--- config.mk ---
export PLATFORM = asap7
export DESIGN_NAME = uart_packet_rx_flat
export DESIGN_NICKNAME = d
export VERILOG_FILES = /design/src/rtl/uart_packet_rx_if.sv /design/src/rtl/uart_packet_rx.sv /design/src/flat_wrapper.sv
export SDC_FILE = /design/constraint.sdc
export NUM_CORES = 1
export LEC_CHECK = 0
export ABC_AREA = 1
export BUFFER_PORTS_ARGS = -buffer_cell BUFx2_ASAP7_75t_R
export CORE_MARGIN = 2
export CORE_UTILIZATION = 55
export CORNER = BC
export DETAILED_ROUTE_END_ITERATION = 16
export PLACE_DENSITY = 0.81
export RECOVER_POWER = 50
export SLEW_MARGIN = 10
export SYNTH_ARGS = -nofsm -noshare
export SYNTH_HDL_FRONTEND = slang
export SYNTH_SLANG_ARGS = --single-unit
--- constraint.sdc ---
# times in ps, capacitances in fF
create_clock -name clk -period 280 [get_ports clk]
set_input_delay 14 -clock clk [delete_from_list [all_inputs] [get_ports clk]]
set_output_delay 14 -clock clk [all_outputs]
set_load 1 [all_outputs]
--- src/rtl/uart_packet_rx_if.sv ---
// Line-side and stream-side signals of the UART packet receiver.
// The master drives the line; the slave (receiver) drives the stream outputs.
interface uart_packet_rx_if;
    logic       serial_in;
    logic [7:0] data_out;
    logic       data_out_valid;
    logic       pkt_done;
    logic       pkt_err;
    logic       frame_err;
    logic       rx_busy;

    modport master (
        output serial_in,
        input  data_out,
        input  data_out_valid,
        input  pkt_done,
        input  pkt_err,
        input  frame_err,
        input  rx_busy
    );

    modport slave (
        input  serial_in,
        output data_out,
        output data_out_valid,
        output pkt_done,
        output pkt_err,
        output frame_err,
        output rx_busy
    );
endinterface

--- src/rtl/uart_packet_rx.sv ---
// UART 8N1 byte receiver feeding a HEADER/LEN/payload/CHK packet de-framer.
// Payload streams out as it arrives; packet end reports checksum/framing status.
module uart_packet_rx #(
    parameter int         CLK_FREQ     = 50_000_000,
    parameter int         BAUD_RATE    = 115200,
    parameter logic [7:0] HEADER       = 8'hA5,
    parameter int         MAX_LEN      = 16,
    parameter int         TIMEOUT_BITS = 20
) (
    input  logic           clk,
    input  logic           rst,
    uart_packet_rx_if.slave bus
);

    localparam int CPB    = CLK_FREQ / BAUD_RATE;
    localparam int HALF   = CPB / 2;
    localparam int TW     = $clog2(CPB + 1);
    localparam int TO_CYC = TIMEOUT_BITS * CPB;
    localparam int OW     = $clog2(TO_CYC + 1);

    typedef enum logic [1:0] {R_IDLE, R_START, R_DATA, R_STOP} r_state_e;
    typedef enum logic [1:0] {P_HUNT, P_LEN, P_PAYLOAD, P_CHK} p_state_e;

    logic          sync_q, rs_q;
    r_state_e      r_state_q, r_state_d;
    logic [TW-1:0] tmr_q, tmr_d;
    logic [2:0]    idx_q, idx_d;
    logic [7:0]    shift_q, shift_d;
    logic          byte_rdy, stop_bad;

    p_state_e      p_state_q, p_state_d;
    logic [7:0]    rem_q, rem_d;
    logic [7:0]    chk_q, chk_d;
    logic [OW-1:0] to_q, to_d;
    logic          abort;

    logic [7:0]    data_out_q, data_out_d;
    logic          valid_q, valid_d;
    logic          done_q, done_d;
    logic          err_q, err_d;
    logic          fe_q, fe_d;

    always_ff @(posedge clk) begin
        if (rst) begin
            sync_q <= 1'b1;
            rs_q   <= 1'b1;
        end else begin
            sync_q <= bus.serial_in;
            rs_q   <= sync_q;
        end
    end

    always_comb begin
        r_state_d = r_state_q;
        tmr_d     = tmr_q;
        idx_d     = idx_q;
        shift_d   = shift_q;
        byte_rdy  = 1'b0;
        stop_bad  = 1'b0;
        unique case (r_state_q)
            R_IDLE: begin
                if (!rs_q) begin
                    r_state_d = R_START;
                    tmr_d     = '0;
                end
            end
            R_START: begin
                if (tmr_q == TW'(HALF - 1)) begin
                    tmr_d = '0;
                    idx_d = '0;
                    // a start bit gone high by mid-bit was line noise
                    r_state_d = rs_q ? R_IDLE : R_DATA;
                end else begin
                    tmr_d = tmr_q + TW'(1);
                end
            end
            R_DATA: begin
                if (tmr_q == TW'(CPB - 1)) begin
                    tmr_d          = '0;
                    shift_d[idx_q] = rs_q;
                    if (idx_q == 3'd7) r_state_d = R_STOP;
                    else               idx_d     = idx_q + 3'd1;
                end else begin
                    tmr_d = tmr_q + TW'(1);
                end
            end
            R_STOP: begin
                if (tmr_q == TW'(CPB - 1)) begin
                    tmr_d     = '0;
                    byte_rdy  = rs_q;
                    stop_bad  = !rs_q;
                    r_state_d = R_IDLE;
                end else begin
                    tmr_d = tmr_q + TW'(1);
                end
            end
            default: r_state_d = R_IDLE;
        endcase
    end

    always_comb begin
        p_state_d  = p_state_q;
        rem_d      = rem_q;
        chk_d      = chk_q;
        to_d       = to_q;
        data_out_d = data_out_q;
        valid_d    = 1'b0;
        done_d     = 1'b0;
        err_d      = err_q;
        fe_d       = stop_bad;
        abort      = 1'b0;
        if (p_state_q == P_HUNT) begin
            to_d = '0;
            if (byte_rdy && shift_q == HEADER) p_state_d = P_LEN;
        end else if (stop_bad) begin
            abort = 1'b1;
        end else if (byte_rdy) begin
            // a byte arriving on the expiry cycle still counts
            to_d = '0;
            unique case (p_state_q)
                P_LEN: begin
                    if (shift_q != 8'd0 && shift_q <= 8'(MAX_LEN)) begin
                        rem_d     = shift_q;
                        chk_d     = shift_q;
                        p_state_d = P_PAYLOAD;
                    end else begin
                        abort = 1'b1;
                    end
                end
                P_PAYLOAD: begin
                    data_out_d = shift_q;
                    valid_d    = 1'b1;
                    chk_d      = chk_q ^ shift_q;
                    rem_d      = rem_q - 8'd1;
                    if (rem_q == 8'd1) p_state_d = P_CHK;
                end
                P_CHK: begin
                    done_d    = 1'b1;
                    err_d     = (shift_q != chk_q);
                    p_state_d = P_HUNT;
                end
                default: p_state_d = P_HUNT;
            endcase
        end else if (to_q == OW'(TO_CYC - 1)) begin
            abort = 1'b1;
        end else begin
            to_d = to_q + OW'(1);
        end
        if (abort) begin
            done_d    = 1'b1;
            err_d     = 1'b1;
            p_state_d = P_HUNT;
        end
    end

    always_ff @(posedge clk) begin
        if (rst) begin
            r_state_q  <= R_IDLE;
            tmr_q      <= '0;
            idx_q      <= '0;
            shift_q    <= '0;
            p_state_q  <= P_HUNT;
            rem_q      <= '0;
            chk_q      <= '0;
            to_q       <= '0;
            data_out_q <= '0;
            valid_q    <= 1'b0;
            done_q     <= 1'b0;
            err_q      <= 1'b0;
            fe_q       <= 1'b0;
        end else begin
            r_state_q  <= r_state_d;
            tmr_q      <= tmr_d;
            idx_q      <= idx_d;
            shift_q    <= shift_d;
            p_state_q  <= p_state_d;
            rem_q      <= rem_d;
            chk_q      <= chk_d;
            to_q       <= to_d;
            data_out_q <= data_out_d;
            valid_q    <= valid_d;
            done_q     <= done_d;
            err_q      <= err_d;
            fe_q       <= fe_d;
        end
    end

    assign bus.data_out       = data_out_q;
    assign bus.data_out_valid = valid_q;
    assign bus.pkt_done       = done_q;
    assign bus.pkt_err        = err_q;
    assign bus.frame_err      = fe_q;
    assign bus.rx_busy        = (r_state_q != R_IDLE) || (p_state_q != P_HUNT);

endmodule

--- src/flat_wrapper.sv ---
// flat-port wrapper written by rule: the top's interface ports become plain ports
module uart_packet_rx_flat 
#(
    parameter int         CLK_FREQ     = 50_000_000,
    parameter int         BAUD_RATE    = 115200,
    parameter logic [7:0] HEADER       = 8'hA5,
    parameter int         MAX_LEN      = 16,
    parameter int         TIMEOUT_BITS = 20
)
  (clk, rst, bus_serial_in, bus_data_out, bus_data_out_valid, bus_pkt_done, bus_pkt_err, bus_frame_err, bus_rx_busy);
  uart_packet_rx_if bus_i ();
  input  logic clk;
  input  logic rst;
  input wire logic [$bits(bus_i.serial_in)-1:0] bus_serial_in;
  output wire logic [$bits(bus_i.data_out)-1:0] bus_data_out;
  output wire logic [$bits(bus_i.data_out_valid)-1:0] bus_data_out_valid;
  output wire logic [$bits(bus_i.pkt_done)-1:0] bus_pkt_done;
  output wire logic [$bits(bus_i.pkt_err)-1:0] bus_pkt_err;
  output wire logic [$bits(bus_i.frame_err)-1:0] bus_frame_err;
  output wire logic [$bits(bus_i.rx_busy)-1:0] bus_rx_busy;
  assign bus_i.serial_in = bus_serial_in;
  assign bus_data_out = bus_i.data_out;
  assign bus_data_out_valid = bus_i.data_out_valid;
  assign bus_pkt_done = bus_i.pkt_done;
  assign bus_pkt_err = bus_i.pkt_err;
  assign bus_frame_err = bus_i.frame_err;
  assign bus_rx_busy = bus_i.rx_busy;
  uart_packet_rx #(.CLK_FREQ(CLK_FREQ), .BAUD_RATE(BAUD_RATE), .HEADER(HEADER), .MAX_LEN(MAX_LEN), .TIMEOUT_BITS(TIMEOUT_BITS)) u_core (.clk(clk), .rst(rst), .bus(bus_i));
endmodule
== Word-level counts from Yosys, hierarchy flattened ==
Index checks and enable logic that the tools add are counted.
Word-level totals
  bits in registers: 68
  latch bits: 0
  memory bits (writable): 0
  bits in read-only memories: 0
  logic and storage cells: 131
  memories: 0
Cells by class
  add/sub/neg operators: 4
  multipliers: 0
  divide/modulo/power cells: 0
  magnitude comparators: 3
  equal/unequal tests: 27
  shift-type cells: 0
  muxes and demuxes: 51
  bitwise logic cells: 4
  reductions and logical operators: 27
Operators with widths (count)
  8-bit case mux with 2 select lines: 2
  14-bit 2-to-1 mux: 2
  9-bit 2-to-1 mux: 3
  9-bit case mux with 3 select lines: 1
  2-bit 2-to-1 mux: 12
  1-bit 2-to-1 mux: 22
  2-bit by 1-bit != test with 1-bit output (second input constant): 8
  5-bit AND reduction: 3
  14-bit by 1-bit adder with 14-bit output (second input constant): 1
  14-bit == test (second input constant): 1
  2-bit nonzero test: 7
  4-bit AND reduction: 3
  9-bit by 1-bit adder with 9-bit output (second input constant): 1
  9-bit by 8-bit == test with 1-bit output (second input constant): 1
  9-bit == test (second input constant): 1
  3-bit 2-to-1 mux: 3
  8-bit bitwise mux: 1
  2-bit == test (second input constant): 4
  8-bit by 1-bit == test with 1-bit output (second input constant): 1
  8-bit == test (second input constant): 1
  8-bit by 5-bit <= comparator with 1-bit output (second input constant): 1
  8-bit 2-to-1 mux: 1
  2-bit != test (second input constant): 4
  8-bit != test: 1
  21 further kinds: 31

== Longest topological paths before layout ==
Gate-level depths: netlist of the first run.
  depth in word-level cells: 9
  gate-level depth with buffers: 10

== Worst setup path before layout of the first run ==
Ideal clock, no wire load.
  path kind: register to register
  start: register u_core.tmr_q[3]
  end: register u_core.shift_q[0]
  setup time: 15.1 ps
  arrival: 186.1 ps
  data required time: 264.9 ps
  slack: 78.8 ps
  cell stages (with the launch flop): 8
  path buffers: 0
  clock period less this slack: 201.2 ps
  cell sequence: DFFHQNx1 > INVx2 > OR3x2 > NOR2x2 > NAND2x2 > INVx1 > AND3x1 > OA21x2
On the way
  cells in the longest elaborated chain, start to end: 2
RTL lines
  start, declared: line uart_packet_rx.sv:26  | logic [TW-1:0] tmr_q, tmr_d;
  start signal, assigned: line uart_packet_rx.sv:173  | tmr_q <= tmr_d;
  9-bit == test: line uart_packet_rx.sv:78  | if (tmr_q == TW'(CPB - 1)) begin
  2-bit AND reduction (no source line)
  end signal, assigned: line uart_packet_rx.sv:175  | shift_q <= shift_d;
  end, declared: line uart_packet_rx.sv:28  | logic [7:0] shift_q, shift_d;
Every way passes these cells.
A chain may end at the register's enable or synchronous reset.

== Worst setup path after layout of the first run ==
  start: register u_core.rs_q
  end: register u_core.data_out_q[7] (netlist: u_core.bus.data_out[7])
On the way
  cells in the longest elaborated chain, start to end: 5
RTL lines
  start, declared: line uart_packet_rx.sv:24  | logic sync_q, rs_q;
  start signal, assigned: line uart_packet_rx.sv:49  | rs_q <= sync_q;
  1-bit logical NOT
  1-bit 2-to-1 mux: line uart_packet_rx.sv:88  | if (tmr_q == TW'(CPB - 1)) begin
  1-bit 2-to-1 mux: line uart_packet_rx.sv:60  | unique case (r_state_q)
  1-bit inverter (no source line)
  4-bit AND reduction (no source line) (*)
  end signal, assigned: line uart_packet_rx.sv:180  | data_out_q <= data_out_d;
  end, declared: line uart_packet_rx.sv:37  | logic [7:0] data_out_q, data_out_d;
Mark *: on every way between the ends. The rest lies on a longest branch, timed or not.

==> results of run 1 <==
## state kept, by name, summed over array words and instances (netlist names)
signal,flops
u_core.r_state_q,2
u_core.chk_q,8
u_core.rs_q,1
u_core.to_q,14
u_core.p_state_q,2
u_core.bus.data_out,8
u_core.sync_q,1
u_core.bus.pkt_done,1
u_core.rem_q,8
u_core.shift_q,8
u_core.bus.data_out_valid,1
u_core.bus.pkt_err,1
u_core.bus.frame_err,1
u_core.tmr_q,9
u_core.idx_q,3
## cells by family (layout without fill, tap and decap cells)
| logic type | after synthesis | count (layout) |
|---|---|---|
| and+or+nand+nor | 240 | 240 |
| AOI/OAI and AO/OA | 120 | 120 |
| buffers and inverters | 96 | 114 |
| DFF | 68 | 68 |
| xor gates and xnor gates | 21 | 21 |
## area by class of cell
class | count | area, um^2
repair buffers | 24 | 1.81
well taps | 78 | 2.27
fillers | 603 | 44.7
inverters | 75 | 3.34
flip-flops and latches | 68 | 19.8
multi-input cells | 381 | 40.6
clock buffers | 15 | 1.76
## layer usage
metal	track usage (%)	wire [um]	share of wire (%)
M2	14.2	448	43
M3	10.9	484	47
M4	1.75	76	7.4
M5	1.91	20	1.9
M6	0	0	0
M7	0	0	0
## worst max-delay path: stages, from the launching register on
cell and delay, ps:
DFFHQNx1 60, INVx1 27, NAND2x2 20, NOR3x2 33, BUFx3 31, NAND2x2 27
NOR2x1 14, AOI211x1 12
## power breakdown
part	internal, uW	total [uW]	switching (uW)
combinational	23.2	61.1	37.8
sequential	371	378	6.82
clock	150	276	126
## per-stage QoR
step	util [%]	setup WS, ps	hold slack (ps)	instances
3_5_place_dp	59.4	49.7	30.2	623
4_1_cts	61.1	47.8	1.68	641
3_3_place_gp	59.4	53.9	30.0	623
2_1_floorplan	-	78.8	18.6	545
5_1_grt	60.9	24.6	1.45	641
6_report	60.9	36.3	3.69	641
## how the worst min path moves through the flow
stage,startpoint,end,slack [ps]
after CTS,bus_serial_in,u_core.sync_q,2
after floorplan,bus_serial_in,u_core.sync_q,19
after global placement,bus_serial_in,u_core.sync_q,30
after detailed placement,bus_serial_in,u_core.sync_q,30
after global routing,bus_serial_in,u_core.sync_q,1
final,bus_serial_in,u_core.sync_q,4
## layout by cell type (no fill, tap or decap)
master,n
NOR2x1,90
INVx1,71
DFFHQNx1,68
NAND2x1,59
AOI21x1,40
OAI21x1,36
AO21x1,24
AND2x2,23
BUFx2,22
XOR2x2,19
AND3x1,18
NAND3x1,15
OA21x2,12
OR4x1,11
BUFx4,9
NOR3x1,8
AOI211x1,7
NAND2x2,5
INVx2,4
BUFx3,4
OR2x2,3
AND4x1,3
NOR2x2,2
XNOR2x2,2
BUFx4f,2
BUFx12,2
NAND3x2,1
OR3x1,1
NOR3x2,1
OA211x2,1
==> summary.md, run 1 <==
| Metric | Value |
|---|---|
| CP Launch Point | `u_core.rs_q` |
| Clk_skew | `2.99 ps` |
| Antenna-violating nets left | `0` |
| Yosys warnings | `1` |
| Final WL | `1030 um` |
| Die X | `15.0 um` |
| Hold-fix buffers at CTS | `3` |
| Count leader, synth | `NOR2x1` |
| Outcome | `complete, no violations` |
| Period Utilization, post-route | `87.0%` |
| CP arrival | `277 ps` |
| Largest area contributor in the netlist | `DFFHQNx1` |
| Final setup TNS | `0 ps` |
| Fmax achieved | `4100 MHz` |
| Total Routing Usage GR | `5.88%` |
| Final HPWL from detailed placement | `802 um` |
| Slew @ Worst Pin | `109 ps` |
| Core Area | `114 um^2` |
| DP Area | `67.9 um^2` |
| Synth area leaders | `DFFHQNx1 (30%), NOR2x1 (12%), NAND2x1 (7.5%)` |
| Initial Util | `57.8%` |
| I/O Pins | `16` |
| Post-CTS Setup Inserts | `0` |
| Final setup violation count | `0` |
| Synth Flop Type | `DFFHQNx1` |
| Hold Path Depth | `4` |
| Number of synthesized register bits | `68` |
| Vias in the first global route | `3916` |
| Yosys cell types | `31` |
| CP Capture Type | `register` |
| Worst-Skew Late Latency | `47 ps` |
| Layout cell share with drive strength beyond 1 | `19.9%` |
| Main combinational cell family by area after synthesis | `simple AND/OR/NAND/NOR gates` |
| Mapped cell area | `66.1 um^2` |
| DRT iter0 DRCs | `88` |
| Pins over their slew limit | `0` |
| XOR/XNOR Fraction of Synth Area | `5.10%` |
| H-Tree Depth | `3` |
| TritonCTS clock tree | `built` |
| Die area | `224 um^2` |
| Adder-Cell Fraction of Synth Area | `0%` |
| Final Hold Violating Endpoints | `0` |
| Power per cell area | `10300 nW/um^2` |
| Worst-path clk slew | `16 ps` |
| Global-route wire length before repair | `1790 um` |
| Reg2Reg Capture Point | `u_core.bus.data_out[7]` |
| Seq/Total Area, Yosys | `30.0%` |
| Cell Rows | `39` |
| Simple-Gate Fraction of Synth Area | `36.2%` |
| Minimum clock period | `244 ps` |
| Congestion Overflow GR | `0` |
| WS Path Type | `register to register` |
| Vias/cell | `6.49` |
| PnR Total Power | `715 uW` |
| Required @ worst endpoint | `313 ps` |
| Root Driver | `BUFx4` |
| Worst r2r path cells | `7` |
| RSZ-0062 raised after global routing | `no` |
| CTS buffer count | `9` |
| Area Overhead vs Synth | `5.36%` |
| PostCTS Resize Cnt | `0` |
| Chip Height | `15.0 um` |
| Port Buffers | `15` |
| LEAKAGE | `0.0438 uW` |
| # nets final | `562` |
| Mapped Avg Cell Area | `0.121 um^2` |
| Slew margin rel. | `65.9%` |
| Worst R2R Start | `u_core.rs_q` |
| TritonRoute pass-1 iters | `4` |
| Fraction of registers with async set/reset | `0%` |
| WL/cell | `1.61 um` |
| Number of max-cap violations | `0` |
| Crit path to | `u_core.bus.data_out[7]` |
| Post-Synthesis Cells | `545` |
| CTS Sinks | `68` |
| Compound-cell area share of the yosys netlist | `20.5%` |
| Design Area, Final | `69.6 um^2` |
| Commonest cells post-synth | `NOR2x1 (89), INVx1 (69), DFFHQNx1 (68)` |
| Drc violations | `0` |
| Antenna fix cells | `0` |
| Flop-to-flop setup slack | `36 ps` |
| Routed via count | `4159` |
| Peak supply drop | `6.13 mV` |
| Worst min path class | `input pin to register` |
| Syn_nets | `548` |
| Top-area cell type share of the netlist area | `30.0%` |
| Max Buffers Root-to-Sink | `2` |
| CP Launch Type | `register` |
| GP Congestion | `0.547` |
| Critical path peak fanout | `15` |
| Pin count of the biggest net entering global routing | `31` |
Power figures use the tool's default switching activity.
==> run 2, diff against run 1 <==
==> constraint.sdc (replaced) <==
# times in ps, capacitances in fF
create_clock -name clk -period 267 [get_ports clk]
set_input_delay 13.35 -clock clk [delete_from_list [all_inputs] [get_ports clk]]
set_output_delay 13.35 -clock clk [all_outputs]
set_load 1 [all_outputs]
==> summary.md, run 2 (synthesis gave the netlist of run 1 again) <==
| Metric | Value |
|---|---|
| WL M4 | `78 um` |
| Layout cell share with drive strength beyond 1 | `19.8%` |
| I/O Pins | `16` |
| TritonCTS clock tree | `built` |
| CP Capture Type | `register` |
| Outcome | `complete, no violations` |
| Slew margin rel. | `66.4%` |
| Leading registers by flop count | `u_core.to_q x14, u_core.tmr_q x9` |
| Final setup violation count | `0` |
| CTS buffer count | `9` |
| DR WL M3 | `523 um` |
| GP Congestion | `0.553` |
| Vias in the first global route | `4112` |
| WS Path Type | `register to register` |
| LEAKAGE | `0.0434 uW` |
| Pre-CTS setup slack | `38.4 ps` |
| Global-route wire length before repair | `1820 um` |
| Die X | `15.0 um` |
| Vias/cell | `6.66` |
| Number of max-cap violations | `0` |
| Minimum clock period | `240 ps` |
| TritonRoute pass-1 iters | `4` |
| Top Metal Used | `M5` |
| Design Area, Final | `69.1 um^2` |
| Core Area | `114 um^2` |
| CP arrival | `273 ps` |
| Post-CTS Setup Inserts | `0` |
| Worst r2r path cells | `7` |
| Final setup TNS | `0 ps` |
| Final HPWL from detailed placement | `833 um` |
| CP Launch Type | `register` |
| CP Launch Point | `u_core.r_state_q[0]` |
| Cells along the critical path | `NOR2x2, NAND2x1, NOR3x2, NAND3x1, BUFx3, NAND2x1, AOI21x1` |
| Area Overhead vs Synth | `4.63%` |
| Crit-path most repeated cell | `NAND2x1` |
| CTS Sinks | `68` |
| Flop-to-flop setup slack | `27 ps` |
| Highest-count cells in the layout ignoring fill and taps | `NOR2x1 (90), INVx1 (70), DFFHQNx1 (68)` |
| Antenna fix cells | `0` |
| Fin Hold WS | `1.54 ps` |
| Critical path peak fanout | `25` |
| Die area | `224 um^2` |
| Total Routing Usage GR | `5.97%` |
| Final design utilization | `60.5%` |
| Peak supply drop | `5.36 mV` |
| Clk_skew | `3.00 ps` |
| Fmax achieved | `4170 MHz` |
| Largest register FFs | `14` |
| Slowest stage delay, CP | `60 ps` |
| Worst R2R Start | `u_core.r_state_q[0]` |
| Crit path to | `u_core.chk_q[7]` |
| PostCTS Resize Cnt | `0` |
| Worst min path class | `input pin to register` |
| Chip Height | `15.0 um` |
| Worst-path clk slew | `16 ps` |
| Congestion Overflow GR | `0` |
| # nets final | `562` |
| Max Buffers Root-to-Sink | `2` |
| DP Area | `68.0 um^2` |
| Largest Register | `u_core.to_q` |
| Pin count of the biggest net entering global routing | `31` |
| Drc violations | `0` |
| Cell Rows | `39` |
| Power per cell area | `9890 nW/um^2` |
| Final Hold Violating Endpoints | `0` |
| DRT iter0 DRCs | `101` |
| H-Tree Depth | `3` |
| Antenna-violating nets left | `0` |
| Hold Path Depth | `5` |
| Initial Util | `57.8%` |
| Routed via count | `4247` |
| M2 WL | `451 um` |
| Commonest non-fill, non-tap cell in the layout | `NOR2x1` |
| Root Driver | `BUFx4` |
| RSZ-0062 raised after global routing | `no` |
| Slowest cell on the critical path | `DFFHQNx1` |
| Period Utilization, post-route | `89.9%` |
| Worst-Skew Late Latency | `46 ps` |
| Final WL | `1070 um` |
| Reg2Reg Capture Point | `u_core.chk_q[7]` |
| Required @ worst endpoint | `300 ps` |
| Port Buffers | `15` |
| PnR worst setup slack | `27.1 ps` |
| WL/cell | `1.68 um` |
| Pins over their slew limit | `0` |
| Slew @ Worst Pin | `107 ps` |
==> run 2: cell types whose count changed in the layout (fill, tap and decap cells not counted), sizes merged <==
cell / before / now
BUF: 39 / 36
==> run 2: final cells by class <==
cell class	instances	area, um^2
Inverter	75	3.35
Tap cell	78	2.27
Fill cell	587	45.2
Sequential cell	68	19.8
Clock buffer	12	1.18
Multi-Input combinational cell	381	40.6
Timing Repair Buffer	24	1.84
==> run 2: timing repair <==
action	4_1_cts	5_1_grt
endpoints found under the setup margin	0	0
hold buffers	2	0
endpoints found under the hold margin	1	0
==> run 2: worst max-delay path: cells and delay by family (launching register included) <==
kind,cells,cell delay (ps)
compound gates,1,10
buf+inv,1,34
simple gates,5,108
flops,1,60
==> run 2: power breakdown <==
group | internal (uW) | total, uW | switching [uW]
logic | 24.2 | 65.4 | 41.2
clock network | 98.9 | 223 | 124
registers | 389 | 396 | 6.74
==> run 2: routing by layer <==
| layer | track usage [%] | vias to the layer above |
|---|---|---|
| M7 | 0 | - |
| M6 | 0 | 0 |
| M5 | 1.65 | 0 |
| M4 | 1.77 | 16 |
| M3 | 11.9 | 158 |
| M2 | 13.7 | 2309 |
| M1 | - | 1764 |
==> run 2: worst min-delay path by stage <==
stage                             start        endpoint
after detailed placement  bus_serial_in   u_core.sync_q
after CTS                           rst  u_core.to_q[0]
after global placement    bus_serial_in   u_core.sync_q
final                               rst  u_core.to_q[0]
after floorplan           bus_serial_in   u_core.sync_q
after global routing                rst  u_core.to_q[0]
==> run 2: per-stage QoR <==
step | instances | power (uW)
after global routing | 638 | 700
after floorplan | 545 | 471
final | 638 | 684
after global placement | 624 | 473
after CTS | 638 | 687
after detailed placement | 624 | 474
==> run 3, diff against run 2 <==
==> constraint.sdc (replaced) <==
# times in ps, capacitances in fF
create_clock -name clk -period 300 [get_ports clk]
set_input_delay 15 -clock clk [delete_from_list [all_inputs] [get_ports clk]]
set_output_delay 15 -clock clk [all_outputs]
set_load 1 [all_outputs]
==> summary.md, run 3 (synthesis gave the netlist of run 1 again) <==
| Metric | Value |
|---|---|
| Antenna fix cells | `0` |
| Vias/cell | `6.49` |
| Max Buffers Root-to-Sink | `2` |
| Root Driver | `BUFx4` |
| Chip Height | `15.0 um` |
| Fmax achieved | `3870 MHz` |
| Die area | `224 um^2` |
| Minimum clock period | `258 ps` |
| Highest-count cells in the layout ignoring fill and taps | `NOR2x1 (90), INVx1 (70), DFFHQNx1 (68)` |
| Global routing usage on M3 | `12.0%` |
| TritonRoute pass-1 iters | `4` |
| Worst-path clk slew | `17 ps` |
| Layout cell share with drive strength beyond 1 | `19.6%` |
| Hold-fix buffers at CTS | `2` |
| Initial Util | `57.8%` |
| Pin count of the biggest net entering global routing | `31` |
| GP Congestion | `0.562` |
| Largest Register | `u_core.to_q` |
| Cell Rows | `39` |
| PnR worst setup slack | `41.6 ps` |
| Leading registers by flop count | `u_core.to_q x14, u_core.tmr_q x9` |
| Number of max-cap violations | `0` |
| Total Routing Usage GR | `5.99%` |
| Outcome | `complete, no violations` |
| Slew margin rel. | `63.5%` |
| Final setup violation count | `0` |
| Clk_skew | `2.95 ps` |
| Peak supply drop | `5.79 mV` |
| LEAKAGE | `0.0434 uW` |
| GRT busiest layer | `M2` |
| Routed via count | `4153` |
| WL/cell | `1.64 um` |
| Congestion Overflow GR | `0` |
| Pre-CTS setup slack | `69.2 ps` |
| Worst-Skew Late Latency | `48 ps` |
| # nets final | `560` |
| Vias in the first global route | `4024` |
| Largest register FFs | `14` |
| Port Buffers | `15` |
| CTS Sinks | `68` |
| Global-route wire length before repair | `1810 um` |
| Antenna-violating nets left | `0` |
| Final Hold Violating Endpoints | `0` |
| RSZ-0062 raised after global routing | `no` |
| TritonCTS clock tree | `built` |
| Pins over their slew limit | `0` |
| Power per cell area | `9430 nW/um^2` |
| CP arrival | `293 ps` |
| WS Path Type | `register to register` |
| GR Layer Usage M4 | `2.34%` |
| Post-CTS Setup Inserts | `0` |
| Final HPWL from detailed placement | `818 um` |
| Core Area | `114 um^2` |
| Die X | `15.0 um` |
| GRT M2 Usage | `13.5%` |
| Slew @ Worst Pin | `117 ps` |
| H-Tree Depth | `3` |
| Final setup TNS | `0 ps` |
| Final WL | `1050 um` |
| Worst min path class | `input pin to register` |
| Required @ worst endpoint | `334 ps` |
| Commonest non-fill, non-tap cell in the layout | `NOR2x1` |
| CP Capture Type | `register` |
| CP Launch Type | `register` |
| Period Utilization, post-route | `86.1%` |
| CTS buffer count | `9` |
| PostCTS Resize Cnt | `0` |
| I/O Pins | `16` |
| Critical path peak fanout | `13` |
| Drc violations | `0` |
| Area Overhead vs Synth | `4.63%` |
| DRT iter0 DRCs | `96` |
[run 3: final cells by class]
type	instances	area, um^2
tap	78	2.27
multi-input combinational	381	40.3
fill	595	45.2
sequential	68	19.8
inverter	75	3.35
clock inverter	3	0.219
timing repair buffer	22	1.66
clock buffer	13	1.46
[run 3: worst paths after layout]
check | slack, ps | end | cells after the start | from
hold reg to reg | 31 | u_core.rs_q | 1 | u_core.sync_q
setup / recovery | 42 | u_core.bus.data_out[4] | 6 | u_core.tmr_q[8]
hold / removal | 2 | u_core.to_q[0] | 5 | rst
setup reg to reg | 42 | u_core.bus.data_out[4] | 6 | u_core.tmr_q[8]
[run 3: stage by stage]
step	cell area (um^2)	cells	hold WS, ps	utilization [%]	power [uW]
floorplan	66.1	545	19.6	-	419
finish	69.1	640	2.08	60.5	652
detailed placement	67.8	622	31.2	59.3	421
CTS	69.6	640	1.26	60.9	658
global placement	67.8	622	31.0	59.3	420
global route	69.1	640	1.34	60.5	669
[run 3: per-layer routing]
layer  routed length, um  up-vias  share of wire, %
M7                     0        -                 0
M6                     0        0                 0
M5                    13        0               1.2
M4                    82       15               7.8
M3                   520      150                49
M2                   437     2222                42
M1                     -     1766                 -
[run 3: critical path, stage by stage, from the launching register on]
cell and delay, ps:
DFFHQNx1 51, NOR2x1 16, NAND3x1 25, NOR3x1 47, NAND2x1 70, NOR2x1 18
AOI211x1 13
[run 3: report_power, final]
group / total (uW) / switching (uW) / leakage, uW / internal [uW]
sequential: 352 / 6.29 / 0.0112 / 346
combinational: 56.3 / 35.0 / 0.0310 / 21.2
clock: 244 / 125 / 0.00128 / 119
